### src/rtl/parking_gate_sequencer.sv
// Parking gate sequencer: arbitrates two entry lanes and one exit lane, drives the barrier, commits passes to the counter.
// Latency: grant and barrier_open appear 1 cycle after the IDLE decision; commit pulse CLOSE_CYCLES cycles after car_passed.
// Backpressure: one lane served at a time; other requests stay pending (level) until the FSM returns to IDLE.
module parking_gate_sequencer #(
    parameter int OPEN_HOUR    = 8,
    parameter int OPEN_TIMEOUT = 1000,
    parameter int CLOSE_CYCLES = 50,
    parameter int TIMER_W      = 10
) (
    input  logic       clk,
    input  logic       rst_n,
    input  logic [5:0] hour,
    input  logic [1:0] ent_req,
    input  logic [1:0] ent_is_uni,
    input  logic       ext_req,
    input  logic       ext_is_uni,
    input  logic       car_passed,
    input  logic       uni_is_vacated_space,
    input  logic       is_vacated_space,
    output logic [1:0] ent_grant,
    output logic [1:0] ent_deny,
    output logic       ext_grant,
    output logic       barrier_open,
    output logic [1:0] active_lane,
    output logic       car_entered,
    output logic       is_uni_car_entered,
    output logic       car_exited,
    output logic       is_uni_car_exited
);

    typedef enum logic [1:0] {IDLE, OPEN, CLOSE, COMMIT} state_t;

    localparam logic [5:0]         OPEN_HOUR_L = 6'(OPEN_HOUR);
    localparam logic [TIMER_W-1:0] OPEN_LAST   = TIMER_W'(OPEN_TIMEOUT - 1);
    localparam logic [TIMER_W-1:0] CLOSE_LAST  = TIMER_W'(CLOSE_CYCLES - 1);
    localparam logic [1:0]         LANE_EXT    = 2'd2;
    localparam logic [1:0]         LANE_NONE   = 2'd3;

    state_t             state;
    logic [TIMER_W-1:0] timer;
    logic               rr;
    logic [2:0]         armed;
    logic               passed;
    logic               car_uni;

    logic       ext_elig;
    logic [1:0] ent_elig;
    logic       pick_vld;
    logic [1:0] pick_lane;
    logic       pick_uni;
    logic       pick_admit;

    // Exit first since it frees space; entries round-robin with lane rr preferred.
    always_comb begin
        ext_elig   = ext_req & armed[2];
        ent_elig   = ent_req & armed[1:0];
        pick_vld   = 1'b0;
        pick_lane  = LANE_NONE;
        pick_uni   = 1'b0;
        pick_admit = 1'b0;
        if (hour >= OPEN_HOUR_L) begin
            if (ext_elig) begin
                pick_vld  = 1'b1;
                pick_lane = LANE_EXT;
                pick_uni  = ext_is_uni;
            end else if (ent_elig[rr]) begin
                pick_vld  = 1'b1;
                pick_lane = {1'b0, rr};
                pick_uni  = ent_is_uni[rr];
            end else if (ent_elig[~rr]) begin
                pick_vld  = 1'b1;
                pick_lane = {1'b0, ~rr};
                pick_uni  = ent_is_uni[~rr];
            end
        end
        if (pick_lane == LANE_EXT)
            pick_admit = 1'b1;
        else if (pick_uni)
            pick_admit = uni_is_vacated_space | is_vacated_space;
        else
            pick_admit = is_vacated_space;
    end

    always_ff @(posedge clk or negedge rst_n) begin
        if (!rst_n) begin
            state              <= IDLE;
            timer              <= '0;
            rr                 <= 1'b0;
            armed              <= 3'b111;
            passed             <= 1'b0;
            car_uni            <= 1'b0;
            ent_grant          <= 2'b00;
            ent_deny           <= 2'b00;
            ext_grant          <= 1'b0;
            barrier_open       <= 1'b0;
            active_lane        <= LANE_NONE;
            car_entered        <= 1'b0;
            is_uni_car_entered <= 1'b0;
            car_exited         <= 1'b0;
            is_uni_car_exited  <= 1'b0;
        end else begin
            ent_grant   <= 2'b00;
            ent_deny    <= 2'b00;
            ext_grant   <= 1'b0;
            car_entered <= 1'b0;
            car_exited  <= 1'b0;

            // A lane re-arms only after its request has been seen low.
            if (!ent_req[0]) armed[0] <= 1'b1;
            if (!ent_req[1]) armed[1] <= 1'b1;
            if (!ext_req)    armed[2] <= 1'b1;

            case (state)
                IDLE: begin
                    if (pick_vld) begin
                        armed[pick_lane] <= 1'b0;
                        if (pick_lane != LANE_EXT)
                            rr <= ~pick_lane[0];
                        if (pick_admit) begin
                            state        <= OPEN;
                            timer        <= '0;
                            active_lane  <= pick_lane;
                            car_uni      <= pick_uni;
                            barrier_open <= 1'b1;
                            if (pick_lane == LANE_EXT)
                                ext_grant <= 1'b1;
                            else
                                ent_grant[pick_lane[0]] <= 1'b1;
                        end else begin
                            ent_deny[pick_lane[0]] <= 1'b1;
                        end
                    end
                end
                OPEN: begin
                    if (car_passed || timer == OPEN_LAST) begin
                        state        <= CLOSE;
                        timer        <= '0;
                        barrier_open <= 1'b0;
                        passed       <= car_passed;
                        if (car_passed) begin
                            if (active_lane == LANE_EXT)
                                is_uni_car_exited <= car_uni;
                            else
                                is_uni_car_entered <= car_uni;
                        end
                    end else begin
                        timer <= timer + 1'b1;
                    end
                end
                CLOSE: begin
                    if (timer == CLOSE_LAST) begin
                        timer <= '0;
                        if (passed) begin
                            state <= COMMIT;
                            if (active_lane == LANE_EXT)
                                car_exited <= 1'b1;
                            else
                                car_entered <= 1'b1;
                        end else begin
                            state       <= IDLE;
                            active_lane <= LANE_NONE;
                        end
                    end else begin
                        timer <= timer + 1'b1;
                    end
                end
                default: begin
                    state              <= IDLE;
                    timer              <= '0;
                    passed             <= 1'b0;
                    active_lane        <= LANE_NONE;
                    is_uni_car_entered <= 1'b0;
                    is_uni_car_exited  <= 1'b0;
                end
            endcase
        end
    end

endmodule
### config.mk
export PLATFORM = ihp-sg13g2
export DESIGN_NAME = parking_gate_sequencer
export DESIGN_NICKNAME = d
export VERILOG_FILES = /design/src/rtl/parking_gate_sequencer.sv
export SDC_FILE = /design/constraint.sdc
export NUM_CORES = 1
export LEC_CHECK = 0
export BUFFER_PORTS_ARGS = -buffer_cell sg13g2_buf_2
export CAP_MARGIN = 30
export CORE_MARGIN = 24
export CORE_UTILIZATION = 45
export CTS_BUF_LIST = sg13g2_buf_4
export DETAILED_ROUTE_END_ITERATION = 8
export HOLD_SLACK_MARGIN = 0.02
export PLACE_DENSITY = 0.67
export SLEW_MARGIN = 15
export SYNTH_ARGS = -nofsm -noshare
export SYNTH_HDL_FRONTEND = slang
export SYNTH_SLANG_ARGS = --single-unit
### constraint.sdc
create_clock -name clk -period 1.22 [get_ports clk]
set_input_delay 0.061 -clock clk [delete_from_list [all_inputs] [get_ports clk]]
set_output_delay 0.061 -clock clk [all_outputs]
set_load 0.01 [all_outputs]
# Yosys cells after proc, flatten, opt, wreduce, memory -nomap -nowiden
# Cells that the tools add are included.
[classes]
shift = 0
n_addsub = 1
multipliers = 0
mux = 80
n_div = 0
bitwise_logic = 9
n_eq_ne = 15
n_lt_le_gt_ge = 7
n_reduce_logical = 15
[ops]
columns = ["op", "count"]
rows = [
  ["$mux 1", 45],
  ["$mux 10", 4],
  ["$mux 2", 20],
  ["$pmux 10 s3", 1],
  ["$ne 2x2->1 const B", 9],
  ["$reduce_and 4->1", 4],
  ["$pmux 2 s3", 2],
  ["$add 10x1->10 const B", 1],
  ["$eq 10x10->1 const B", 1],
  ["$eq 10x6->1 const B", 1],
  ["$pmux 1 s2", 4],
  ["$eq 2x2->1 const B", 3],
  ["$ge 6x4->1 const B", 1],
  ["$lt 1x2->1 const B", 3],
  ["$mux 3", 2],
  ["$reduce_and 3->1", 2],
  ["$reduce_and 5->1", 1],
  ["$not 1->1", 4],
  ["$reduce_and 2->1", 2],
  ["$and 3x3->3", 1],
  ["$lt 2x3->1 const B", 1],
  ["$not 3->3", 1],
  ["$and 2x2->2", 1],
  ["$demux 1 s2", 1],
  ["11 further kinds", 12],
]
[word_totals]
elab_cells = 142
romBits = 0
memories = 0
ramBits = 0
latchBits = 0
inputBits = 17
output_inout_bits = 12
register_bits = 30

# Logic depth before layout (Yosys ltp)
# Gate-level depths: netlist (run 1).
[depth]
word_depth = 15
mapped_depth = 7
ltp_nobuf = 6

# Worst setup path before layout (run 1)
# No wires, ideal clock.
[synth_path]
path_kind = "flip-flop to flip-flop"
start = "register timer[8]"
end = "register active_lane[0]"
arrival_time_ns = 0.922
required_time_ns = 1.098
path_stages_with_launch = 7
path_slack_ns = 0.176
synth_period_minus_slack_ns = 1.044
cell_sequence = "dfrbpq_1 > or4_1 > nor4_2 > a21oi_1 > a221oi_1 > nand2b_1 > o21ai_1"
[synth_between]
elab_chain_cells = 3
[synth_lines]
columns = ["item", "line", "rtl"]
rows = [
  ["from (decl)", "40", "logic [TIMER_W-1:0] timer;"],
  ["from (signal assigned)", "147", "timer <= timer + 1'b1;"],
  ["from (signal assigned)", "164", "timer <= timer + 1'b1;"],
  ["$eq 10x6->1", "151", "if (timer == CLOSE_LAST) begin"],
  ["$ne 2x2->1 (no source line)", "-", ""],
  ["$reduce_and 5->1 (no source line)", "-", ""],
  ["to (signal assigned)", "122", "active_lane <= pick_lane;"],
  ["to (decl)", "24", "output logic [1:0] active_lane,"],
]
# No other way between the ends.
# A chain may end at the register's enable or synchronous reset.

# Worst setup path after layout (run 1)
[layout_path]
start = "input ext_req"
end = "register active_lane[0]"
[layout_between]
elab_chain_cells = 7
word_cells_on_any_way = 16
classes_between = "eq/ne: 3; mux: 11; bitwise: 1; reduce/logical: 1"
[layout_lines]
columns = ["item", "line", "rtl"]
rows = [
  ["from (decl)", "15", "input logic ext_req,"],
  ["$and 1x1->1 (*)", "55", "ext_elig = ext_req & armed[2];"],
  ["$mux 2 / $mux 1 (equally long branches)", "62", "if (ext_elig) begin"],
  ["$mux 2 / $mux 1 (equally long branches)", "61", "if (hour >= OPEN_HOUR_L) begin"],
  ["$eq 2x2->1 / $mux 1 (equally long branches)", "76, 78", ""],
  ["$mux 1", "76", "if (pick_lane == LANE_EXT)"],
  ["$ne 2x2->1 (no source line)", "-", ""],
  ["$reduce_and 5->1 (no source line)", "-", ""],
]
# Mark *: on every way between the ends. The rest lies on a longest branch, timed or not. The select of a mux whose other input is x is not followed.

==> qor.txt, run 1 <==
Outcome -> complete, no violations
Final #Nets -> 263
Crit path time final -> 1.180 ns
Crit Path Category -> in2reg
CTS Buf Count -> 9
CTS root buf -> buf_4
Initial antenna violation count -> 0
Wire length on Metal3 -> 2337 um
1st-pass router iterations -> 4
Hold Path Depth -> 2
Max VDD drop -> 13.76 mV
Clock transition at path regs -> 0.04 ns
First-pass GRT wire length -> 8748 um
Chip Height -> 128.3 um
Yosys reg bits -> 30
Hold WS -> 0.04307 ns
Syn avg cell area -> 15.68 um^2
IO Pins -> 29
Beginning of the critical path -> ext_req
Core box area -> 6060 um^2
Req. time, crit path -> 1.32 ns
Non-filler cells, final -> 246
# rows -> 20
Post-Route WL -> 5332 um
Vias -> 1464
Post-Syn Nets -> 202
Port bufs -> 25
DRC Markers -> 0
Die W -> 128.3 um
Min-delay src -> ent_req[0]
Post-Syn Instances -> 185
CTS Buffer Depth -> 2
Worst Hold Class -> in2reg
Leakage -> 173.7 nW
Worst-Margin Slew -> 0.2376 ns
Placer Congestion -> 0.4624
R2R cell count -> 8
Highest Clock Rate -> 0.8472 GHz
R2R Path End -> timer[6]
Layout cell share with drive strength beyond 1 -> 20.33%
Worst skew pair latency -> 0.22 ns
Leading area contributor after synthesis -> dfrbpq_1
Antenna Nets Post-Route -> 0
Area contributors post-synth -> dfrbpq_1 51%, o21ai_1 8.1%, nand2_1 5.3%
DRT Metal2 WL -> 2870 um
Max-fanout violation count -> 0
Final Hold Vio Count -> 0
Yosys warning count -> 1
Netlist cell types -> 29
RR Startpoint -> armed[1]
Nature of the critical path endpoint -> register
Antenna fix cells -> 0
Period utilization -> 96.75%
Design Power -> 0.003263 W
Max Used Layer -> Metal5
Worst Skew -> 0.004995 ns
Fillers -> 357
P per Cell Area -> 933.7 nW/um^2
R2R setup slack -> 0.04 ns
CP Max Fanout -> 3
TritonCTS clock tree -> done
Placed cell count -> 224
Largest net degree at the start of global routing -> 9
Pins Over Slew Limit -> 0
WHS Endpoint -> armed[0]
Setup violators final -> 0
Initial drt markers -> 92
Number of clock sinks -> 30
Vias per cell -> 5.951
Metal4 WL -> 121 um
Relative slew slack -> 90.52%
DP HPWL -> 4099 um
CTS H-tree depth -> 3
CP Data Arrival Time -> 1.28 ns
Setup WS pre-CTS -> 0.01574 ns
Grt total ovfl -> 0
Max-cap violations -> 0
DR WL/cell -> 21.67 um
Mapped Area -> 2901 um^2
Initial Util -> 47.87%
Final worst slack -> 0.03970 ns
Sequential element share of the synthesized area -> 50.66%
# Taps -> 0
Area Growth Syn to Fin -> 20.45%
Total Routing Usage GR -> 4.862%
Die Footprint -> 16460 um^2
Via count of the first global-routing pass -> 1505
Setup crit start kind -> input port
Synth top area share -> 50.66%
==> per-stage QoR <==
stage          area [um^2]  utilization, %  TNS [ns]
5_1_grt               3495           57.66  -0.01178
2_1_floorplan         2901               -         0
3_3_place_gp          3224           53.20         0
4_1_cts               3422           56.47         0
3_5_place_dp          3224           53.20         0
6_report              3495           57.66         0
==> critical path: stages <==
cell	delay [ns]
dlygate4sd3_1	0.36
buf_2	0.09
nor2b_1	0.16
nor3_1	0.08
or3_1	0.14
a221oi_1	0.24
nand2b_1	0.13
o21ai_1	0.04
==> cell families (layout without fill, tap and decap cells) <==
| logic type | count (synthesis) | in the layout | synth area share, % |
|---|---|---|---|
| simple gates | 87 | 87 | 27.08 |
| flops | 30 | 30 | 50.66 |
| xor+xnor | 1 | 1 | 0.5003 |
| mux | 2 | 2 | 1.313 |
| buf+inv | 16 | 77 | 3.377 |
| compound gates | 49 | 49 | 17.07 |
==> report_power, final <==
part	switching, W	internal [W]
logic	0.000531	0.000416
clock network	0.000231	0.000274
registers	0.000125	0.00169
==> cell usage in the layout (no fill, tap or decap), types with 2 or more instances in the layout <==
master / count
nand3_1: 5
buf_2: 26
nor3_1: 5
o21ai_1: 26
nor2b_1: 5
nand2_1: 19
buf_4: 9
a21o_1: 4
dfrbpq_2: 2
nand2b_1: 8
a221oi_1: 2
and4_1: 2
inv_1: 16
and2_1: 5
or4_1: 2
nand4_1: 3
nand3b_1: 3
or2_1: 3
nor2b_2: 3
nand2_2: 3
a22oi_1: 2
nor2_1: 18
dfrbpq_1: 28
dlygate4sd3_1: 2
buf_1: 23
a21oi_1: 11
a21oi_2: 4
or3_1: 2
==> synth_stat cells (all sizes together) <==
cell    count
a21o        4
a21oi      15
a221oi      2
a22oi       2
and2        5
and4        2
buf         2
dfrbpq     30
inv        14
mux2        2
nand2      22
nand2b      8
nand3       5
nand3b      3
nand4       3
nor2       18
nor2b       8
nor3        5
nor4        1
o21ai      26
or2         3
or3         2
or4         2
xnor2       1
==> what timing repair did <==
action | in CTS | in global routing
hold buffers | 2 | 0
setup buffers | 1 | 8
pin swaps | 0 | 3
resized for setup | 0 | 5
endpoints found under the hold margin | 2 | 0
cloned | 0 | 0
setup endpoints to repair | 1 | 9
==> flip-flops by register name, summed over array words and instances (netlist names), 2 cells and up <==
| register | cells |
|---|---|
| active_lane | 2 |
| timer | 10 |
| state | 2 |
| armed | 3 |
| ent_grant | 2 |
| ent_deny | 2 |
==> metal layers <==
metal,track usage (%),vias up
Metal2,12.46,654
Metal3,7.557,24
Metal1,-,784
Metal4,0,2
Metal5,0,-
==> worst max-delay path by stage <==
| stage | endpoint | slack, ns | cells past startpoint |
|---|---|---|---|
| 2_1_floorplan | active_lane[0] | 0.18 | 6 |
| 3_3_place_gp | timer[8] | 0.04 | 8 |
| 3_5_place_dp | timer[6] | 0.02 | 8 |
| 4_1_cts | timer[2] | 0.05 | 6 |
| 5_1_grt | timer[6] | -0.006 | 8 |
| 6_report | active_lane[0] | 0.04 | 8 |
==> cell type report <==
cell class / count / area (um^2) / share of cell area [%]
flip-flops and latches: 30 / 1473 / 42.16
multi-input cells: 139 / 1344 / 38.47
repair buffers: 52 / 459.0 / 13.14
clock buffers: 9 / 130.6 / 3.738
inverters: 14 / 76.20 / 2.181
clock inverters: 2 / 10.89 / 0.3115
No activity file was read; power rests on OpenSTA's default activity.
==> inputs of run 2 (changes only) <==
--- a/config.mk
+++ b/config.mk
@@ -8,11 +8,11 @@
 export BUFFER_PORTS_ARGS = -buffer_cell sg13g2_buf_2
 export CAP_MARGIN = 30
 export CORE_MARGIN = 24
-export CORE_UTILIZATION = 45
+export CORE_UTILIZATION = 57
 export CTS_BUF_LIST = sg13g2_buf_4
 export DETAILED_ROUTE_END_ITERATION = 8
 export HOLD_SLACK_MARGIN = 0.02
-export PLACE_DENSITY = 0.67
+export PLACE_DENSITY = 0.82
 export SLEW_MARGIN = 15
 export SYNTH_ARGS = -nofsm -noshare
 export SYNTH_HDL_FRONTEND = slang
==> constraint.sdc (replaced) <==
create_clock -name clk -period 1.22 [get_ports clk]
set_input_delay 0.122 -clock clk [delete_from_list [all_inputs] [get_ports clk]]
set_output_delay 0.122 -clock clk [all_outputs]
set_load 0.01 [all_outputs]
==> run 2 against run 1 <==
  * Sequential share of layout area up 0.64 points
  * Clock-buffer cell count unchanged
  * Global-route usage is 0.82 points higher
  * Via count up 0.27%
  * Critical path depth decreased by 1
  * Worst setup slack improved by 0.0042 ns
  * First-iteration DRC count up 48%
  * Wire length up 3.5%
  * Combinational power grew 3.4%
  * Largest power group unchanged
==> qor.txt, run 2 (synthesized netlist as in run 1, its figures left out) <==
Sequential Power Share -> 55.2%
First-pass GRT wire length -> 8798 um
Outcome -> complete, no violations
WP buf/inv -> 1
Design Power -> 0.003289 W
Relative slew slack -> 89.53%
Delay-heaviest family, CP -> simple AND/OR/NAND/NOR gates
CTS H-tree depth -> 3
Max reg flops -> 10
IO Pins -> 29
Final Hold Vio Count -> 0
P per Cell Area -> 955.5 nW/um^2
Initial drt markers -> 136
Worst Hold Class -> in2reg
Sw power -> 0.0009083 W
FF+latch area -> 1473 um^2
Slowest cell on crit path -> dfrbpq_1
DRC Markers -> 0
Setup violators final -> 0
Setup crit start kind -> register
CTS Buffer Depth -> 2
Area Growth Syn to Fin -> 18.64%
Vias -> 1468
Total Routing Usage GR -> 5.680%
Multi-input gate area -> 1354 um^2
Worst-Margin Slew -> 0.2626 ns
Post-Route WL -> 5517 um
Antenna fix cells -> 0
Worst skew pair latency -> 0.22 ns
Setup Total Neg Slack -> 0 ns
Max VDD drop -> 7.444 mV
Top flop regs -> timer x10, armed x3
Internal -> 0.002380 W
Die W -> 119.3 um
# rows -> 18
Grt total ovfl -> 0
Worst Skew -> 0.005519 ns
Crit-path cells -> nor2b_2 -> nor2b_2 -> nand2_2 -> o21ai_1 -> buf_4 -> nand4_1 -> o21ai_1
Slowest stage delay, CP -> 0.22 ns
Chip Height -> 119.3 um
CTS Buf Count -> 9
# Taps -> 0
Switching Share -> 27.62%
Clock transition at path regs -> 0.03 ns
Initial Util -> 60.02%
RSZ-0062 raised after global routing -> yes
Initial antenna violation count -> 0
Most common cell after layout, fill and taps aside -> dfrbpq_1
Crit Path Category -> reg2reg
Highest Clock Rate -> 0.8503 GHz
Period utilization -> 96.40%
Clk pwr share -> 15.0%
Port bufs -> 25
Largest Register -> timer
Part of the power in combinational logic -> 29.8%
CTS root buf -> buf_4
Max-cap violations -> 0
Via count of the first global-routing pass -> 1468
Number of clock sinks -> 30
Largest net degree at the start of global routing -> 9
Placer Congestion -> 0.5077
Core box area -> 4834 um^2
Fillers -> 240
Max-fanout violation count -> 0
Req. time, crit path -> 1.30 ns
CP Data Arrival Time -> 1.26 ns
DR WL/cell -> 22.89 um
1st-pass router iterations -> 4
Antenna Nets Post-Route -> 0
Vias per cell -> 6.091
Die Footprint -> 14240 um^2
TritonCTS clock tree -> done
Setup WS pre-CTS -> -0.01360 ns
Leakage -> 104.4 nW
Nature of the critical path endpoint -> register
Crit path time final -> 1.176 ns
Most frequent cells in the layout -> 28 x dfrbpq_1, 27 x buf_2, 26 x o21ai_1, 19 x nand2_1, 19 x buf_1
Final worst slack -> 0.04393 ns
CP Max Fanout -> 6
Pins Over Slew Limit -> 0
DP HPWL -> 4334 um
Hold WS -> 0.06712 ns
Layout cell share with drive strength beyond 1 -> 21.99%
Final #Nets -> 258
[run 2: cell types whose count changed in the layout (fill, tap and decap cells not counted), sizes merged]
cell | previous run | this run
buf | 59 | 56
dlygate4sd3 | 2 | 0
[run 2: path summary, 6_finish.rpt]
path	to	cells past startpoint	start	slack, ns
max	timer[5]	7	state[0]	0.04
min	ent_deny[1]	2	is_vacated_space	0.07
max reg2reg	timer[5]	7	state[0]	0.04
min reg2reg	barrier_open	2	barrier_open	0.30
max in group asynchronous	timer[7]	2	rst_n	0.78
min in group asynchronous	timer[5]	1	rst_n	0.15
[run 2: what timing repair did]
action | CTS | global route
gates resized for setup | 1 | 8
endpoints found under the setup margin | 1 | 13
hold buffers | 0 | 0
hold endpoints to repair | 0 | 0
pin swaps | 0 | 4
setup buffers | 1 | 6
[run 2: layout make-up]
cell class,count,area share (%)
sequential,30,42.80
multi-input combinational,139,39.33
timing repair buffer,47,11.54
clock buffer,9,3.795
inverter,14,2.214
clock inverter,2,0.3163
[run 2: power by group through the flow]
stage | clock [W] | sequential [W] | combinational, W
2_1_floorplan | 0 | 0.00180 | 0.000607
3_3_place_gp | 0 | 0.00181 | 0.000855
3_5_place_dp | 0 | 0.00182 | 0.000895
4_1_cts | 0.000509 | 0.00181 | 0.000916
5_1_grt | 0.000551 | 0.00184 | 0.00109
6_report | 0.000495 | 0.00181 | 0.000979
[run 2: worst reg2reg max path: cells and delay by family (launching register included)]
kind                   cells  stage delay (ns)
and+or+nand+nor            4             0.57
DFF                        1             0.22
buffers and inverters      1             0.13
AOI/OAI and AO/OA          2             0.14
[run 2: per-stage QoR]
stage,std cells,util [%],instance area [um^2]
3_3_place_gp,223,66.52,3215
5_1_grt,241,71.21,3442
6_report,241,71.21,3442
3_5_place_dp,223,66.52,3215
2_1_floorplan,185,-,2901
4_1_cts,235,69.67,3368
[run 2: layer usage]
layer / vias up / global-route usage [%] / wire [um]
Metal5: - / 0 / 0
Metal1: 772 / - / -
Metal3: 46 / 7.374 / 2058
Metal2: 650 / 16.37 / 3182
Metal4: 0 / 0.1000 / 276
==> inputs of run 3 (changes only) <==
--- a/config.mk
+++ b/config.mk
@@ -8,11 +8,10 @@
 export BUFFER_PORTS_ARGS = -buffer_cell sg13g2_buf_2
 export CAP_MARGIN = 30
 export CORE_MARGIN = 24
-export CORE_UTILIZATION = 57
-export CTS_BUF_LIST = sg13g2_buf_4
+export CORE_UTILIZATION = 56
 export DETAILED_ROUTE_END_ITERATION = 8
 export HOLD_SLACK_MARGIN = 0.02
-export PLACE_DENSITY = 0.82
+export PLACE_DENSITY = 0.81
 export SLEW_MARGIN = 15
 export SYNTH_ARGS = -nofsm -noshare
 export SYNTH_HDL_FRONTEND = slang
==> constraint.sdc (replaced) <==
create_clock -name clk -period 1.2 [get_ports clk]
set_input_delay 0.12 -clock clk [delete_from_list [all_inputs] [get_ports clk]]
set_output_delay 0.12 -clock clk [all_outputs]
set_load 0.01 [all_outputs]
==> run 3 against run 2 <==
  * Critical path type unchanged
  * Sequential power rose by 2%
  * Flip-flop and latch count did not move
  * Clock skew barely moved
  * Clock-buffer cell count did not move
  * Core utilization rose by 2.9 points
  * Design area rose by 4.7%
  * Fmax rose by 1.0%
  * Power rose by 5.9%
  * Final cell count rose by 6.6%
  * Critical path depth rose by 1
  * Global-route usage rose by 0.16 points
==> qor.txt, run 3 (synthesized netlist as in run 1, its figures left out) <==
Period utilization -> 97.01%
Req. time, crit path -> 1.29 ns
Clock transition at path regs -> 0.04 ns
IO Pins -> 29
Worst-Margin Slew -> 0.2710 ns
DP Area -> 3255 um^2
Relative slew slack -> 89.19%
Non-filler cells, final -> 257
Sequential Power Share -> 53.2%
CTS Buf Count -> 9
CTS root buf -> buf_4
Metal4 WL -> 477 um
Most frequent cells in the layout -> 32 x buf_1, 29 x buf_2, 26 x o21ai_1, 23 x dfrbpq_1, 19 x nand2_1
Placed cell count -> 226
CTS H-tree depth -> 3
TritonCTS clock tree -> done
Cell mode on critical path -> a21oi_2
Pins Over Slew Limit -> 0
DRT Metal2 WL -> 3149 um
Nature of the critical path endpoint -> register
Initial drt markers -> 161
First-pass GRT wire length -> 9158 um
1st-pass router iterations -> 4
Worst skew pair latency -> 0.22 ns
Outcome -> complete, no violations
Most common cell after layout, fill and taps aside -> buf_1
Max-cap violations -> 0
Total Routing Usage GR -> 5.837%
Final worst slack -> 0.03593 ns
Largest Register -> timer
CTS Buffer Depth -> 2
DP HPWL -> 4313 um
Antenna fix cells -> 0
RSZ-0062 raised after global routing -> yes
Die Footprint -> 14390 um^2
Setup WS pre-CTS -> -0.02591 ns
Placer Congestion -> 0.5042
Largest net degree at the start of global routing -> 9
Core box area -> 4866 um^2
Area Growth Syn to Fin -> 24.27%
Max-fanout violation count -> 0
WP buf/inv -> 2
Leakage -> 98.76 nW
Antenna Nets Post-Route -> 0
Crit-path cells -> nor2b_2 -> a21oi_2 -> or2_1 -> a221oi_1 -> buf_2 -> buf_8 -> a21oi_2 -> o21ai_1
Die W -> 120.0 um
# Taps -> 0
Slowest cell on crit path -> dfrbpq_2
Switching Share -> 28.28%
Final #Nets -> 274
Chip Height -> 120.0 um
CP Max Fanout -> 6
P per Cell Area -> 966.2 nW/um^2
Layout cell share with drive strength beyond 1 -> 24.51%
Post-route cell area -> 3605 um^2
Part of the power in combinational logic -> 31.9%
Crit path time final -> 1.164 ns
Grt total ovfl -> 0
Port bufs -> 25
Sw power -> 0.0009850 W
Fillers -> 234
Vias per cell -> 6.257
Initial Util -> 59.62%
Setup violators final -> 0
Delay-heaviest family, CP -> compound AO/OA/AOI/OAI gates
Worst Skew -> 0.005781 ns
Top flop regs -> timer x10, armed x3
Max reg flops -> 10
Final Hold Vio Count -> 0
CP Data Arrival Time -> 1.26 ns
Post-Route WL -> 6086 um
Setup crit start kind -> register
Setup Total Neg Slack -> 0 ns
Via count of the first global-routing pass -> 1536
# rows -> 18
Wire length on Metal3 -> 2459 um
Internal -> 0.002498 W
Crit Path Category -> reg2reg
Number of clock sinks -> 30
DR WL/cell -> 23.68 um
Slowest stage delay, CP -> 0.19 ns
Max VDD drop -> 5.142 mV
Initial antenna violation count -> 0
Clk pwr share -> 14.9%
Highest Clock Rate -> 0.8591 GHz
DRC Markers -> 0
Worst Hold Class -> in2reg
Vias -> 1608
[run 3: worst paths after layout]
path,from,to,slack (ns),depth (start not counted)
hold reg to reg,timer[6],timer[6],0.30,1
hold / removal,is_vacated_space,ent_deny[1],0.06,2
max in group asynchronous,rst_n,ent_deny[0],0.78,2
min in group asynchronous,rst_n,timer[4],0.14,1
setup / recovery,armed[0],timer[5],0.04,8
setup reg to reg,armed[0],timer[5],0.04,8
[run 3: timing repair]
item,CTS,global route
resized for setup,1,18
setup buffers,3,17
endpoints found under the setup margin,5,15
hold buffers,0,0
pin swaps,0,14
[run 3: area by class of cell]
class | instances | area, um^2 | share of cell area [%]
multi-input cells | 139 | 1363 | 37.80
flip-flops and latches | 30 | 1482 | 41.12
inverters | 14 | 76.20 | 2.114
clock buffers | 9 | 130.6 | 3.624
clock inverters | 2 | 10.89 | 0.3020
repair buffers | 63 | 542.5 | 15.05
[run 3: power by group through the flow]
stage	clock [W]	combinational (W)	sequential (W)
CTS	0.000532	0.000968	0.00184
finish	0.000520	0.00111	0.00185
global route	0.000578	0.00123	0.00188
global placement	0	0.000908	0.00184
detailed placement	0	0.000945	0.00185
floorplan	0	0.000617	0.00183
[run 3: per-stage QoR]
| stage | utilization, % | total power (W) | hold slack (ns) |
|---|---|---|---|
| floorplan | - | 0.002450 | 0.1787 |
| finish | 74.09 | 0.003483 | 0.06263 |
| CTS | 70.32 | 0.003336 | 0.04987 |
| detailed placement | 66.89 | 0.002793 | 0.2843 |
| global placement | 66.89 | 0.002744 | 0.2852 |
| global route | 74.09 | 0.003685 | 0.04984 |
[run 3: metal layers]
| metal | global-route usage, % | share of wire [%] |
|---|---|---|
| Metal5 | 0 | 0 |
| Metal2 | 15.20 | 52 |
| Metal4 | 0.06636 | 7.8 |
| Metal3 | 8.857 | 40 |
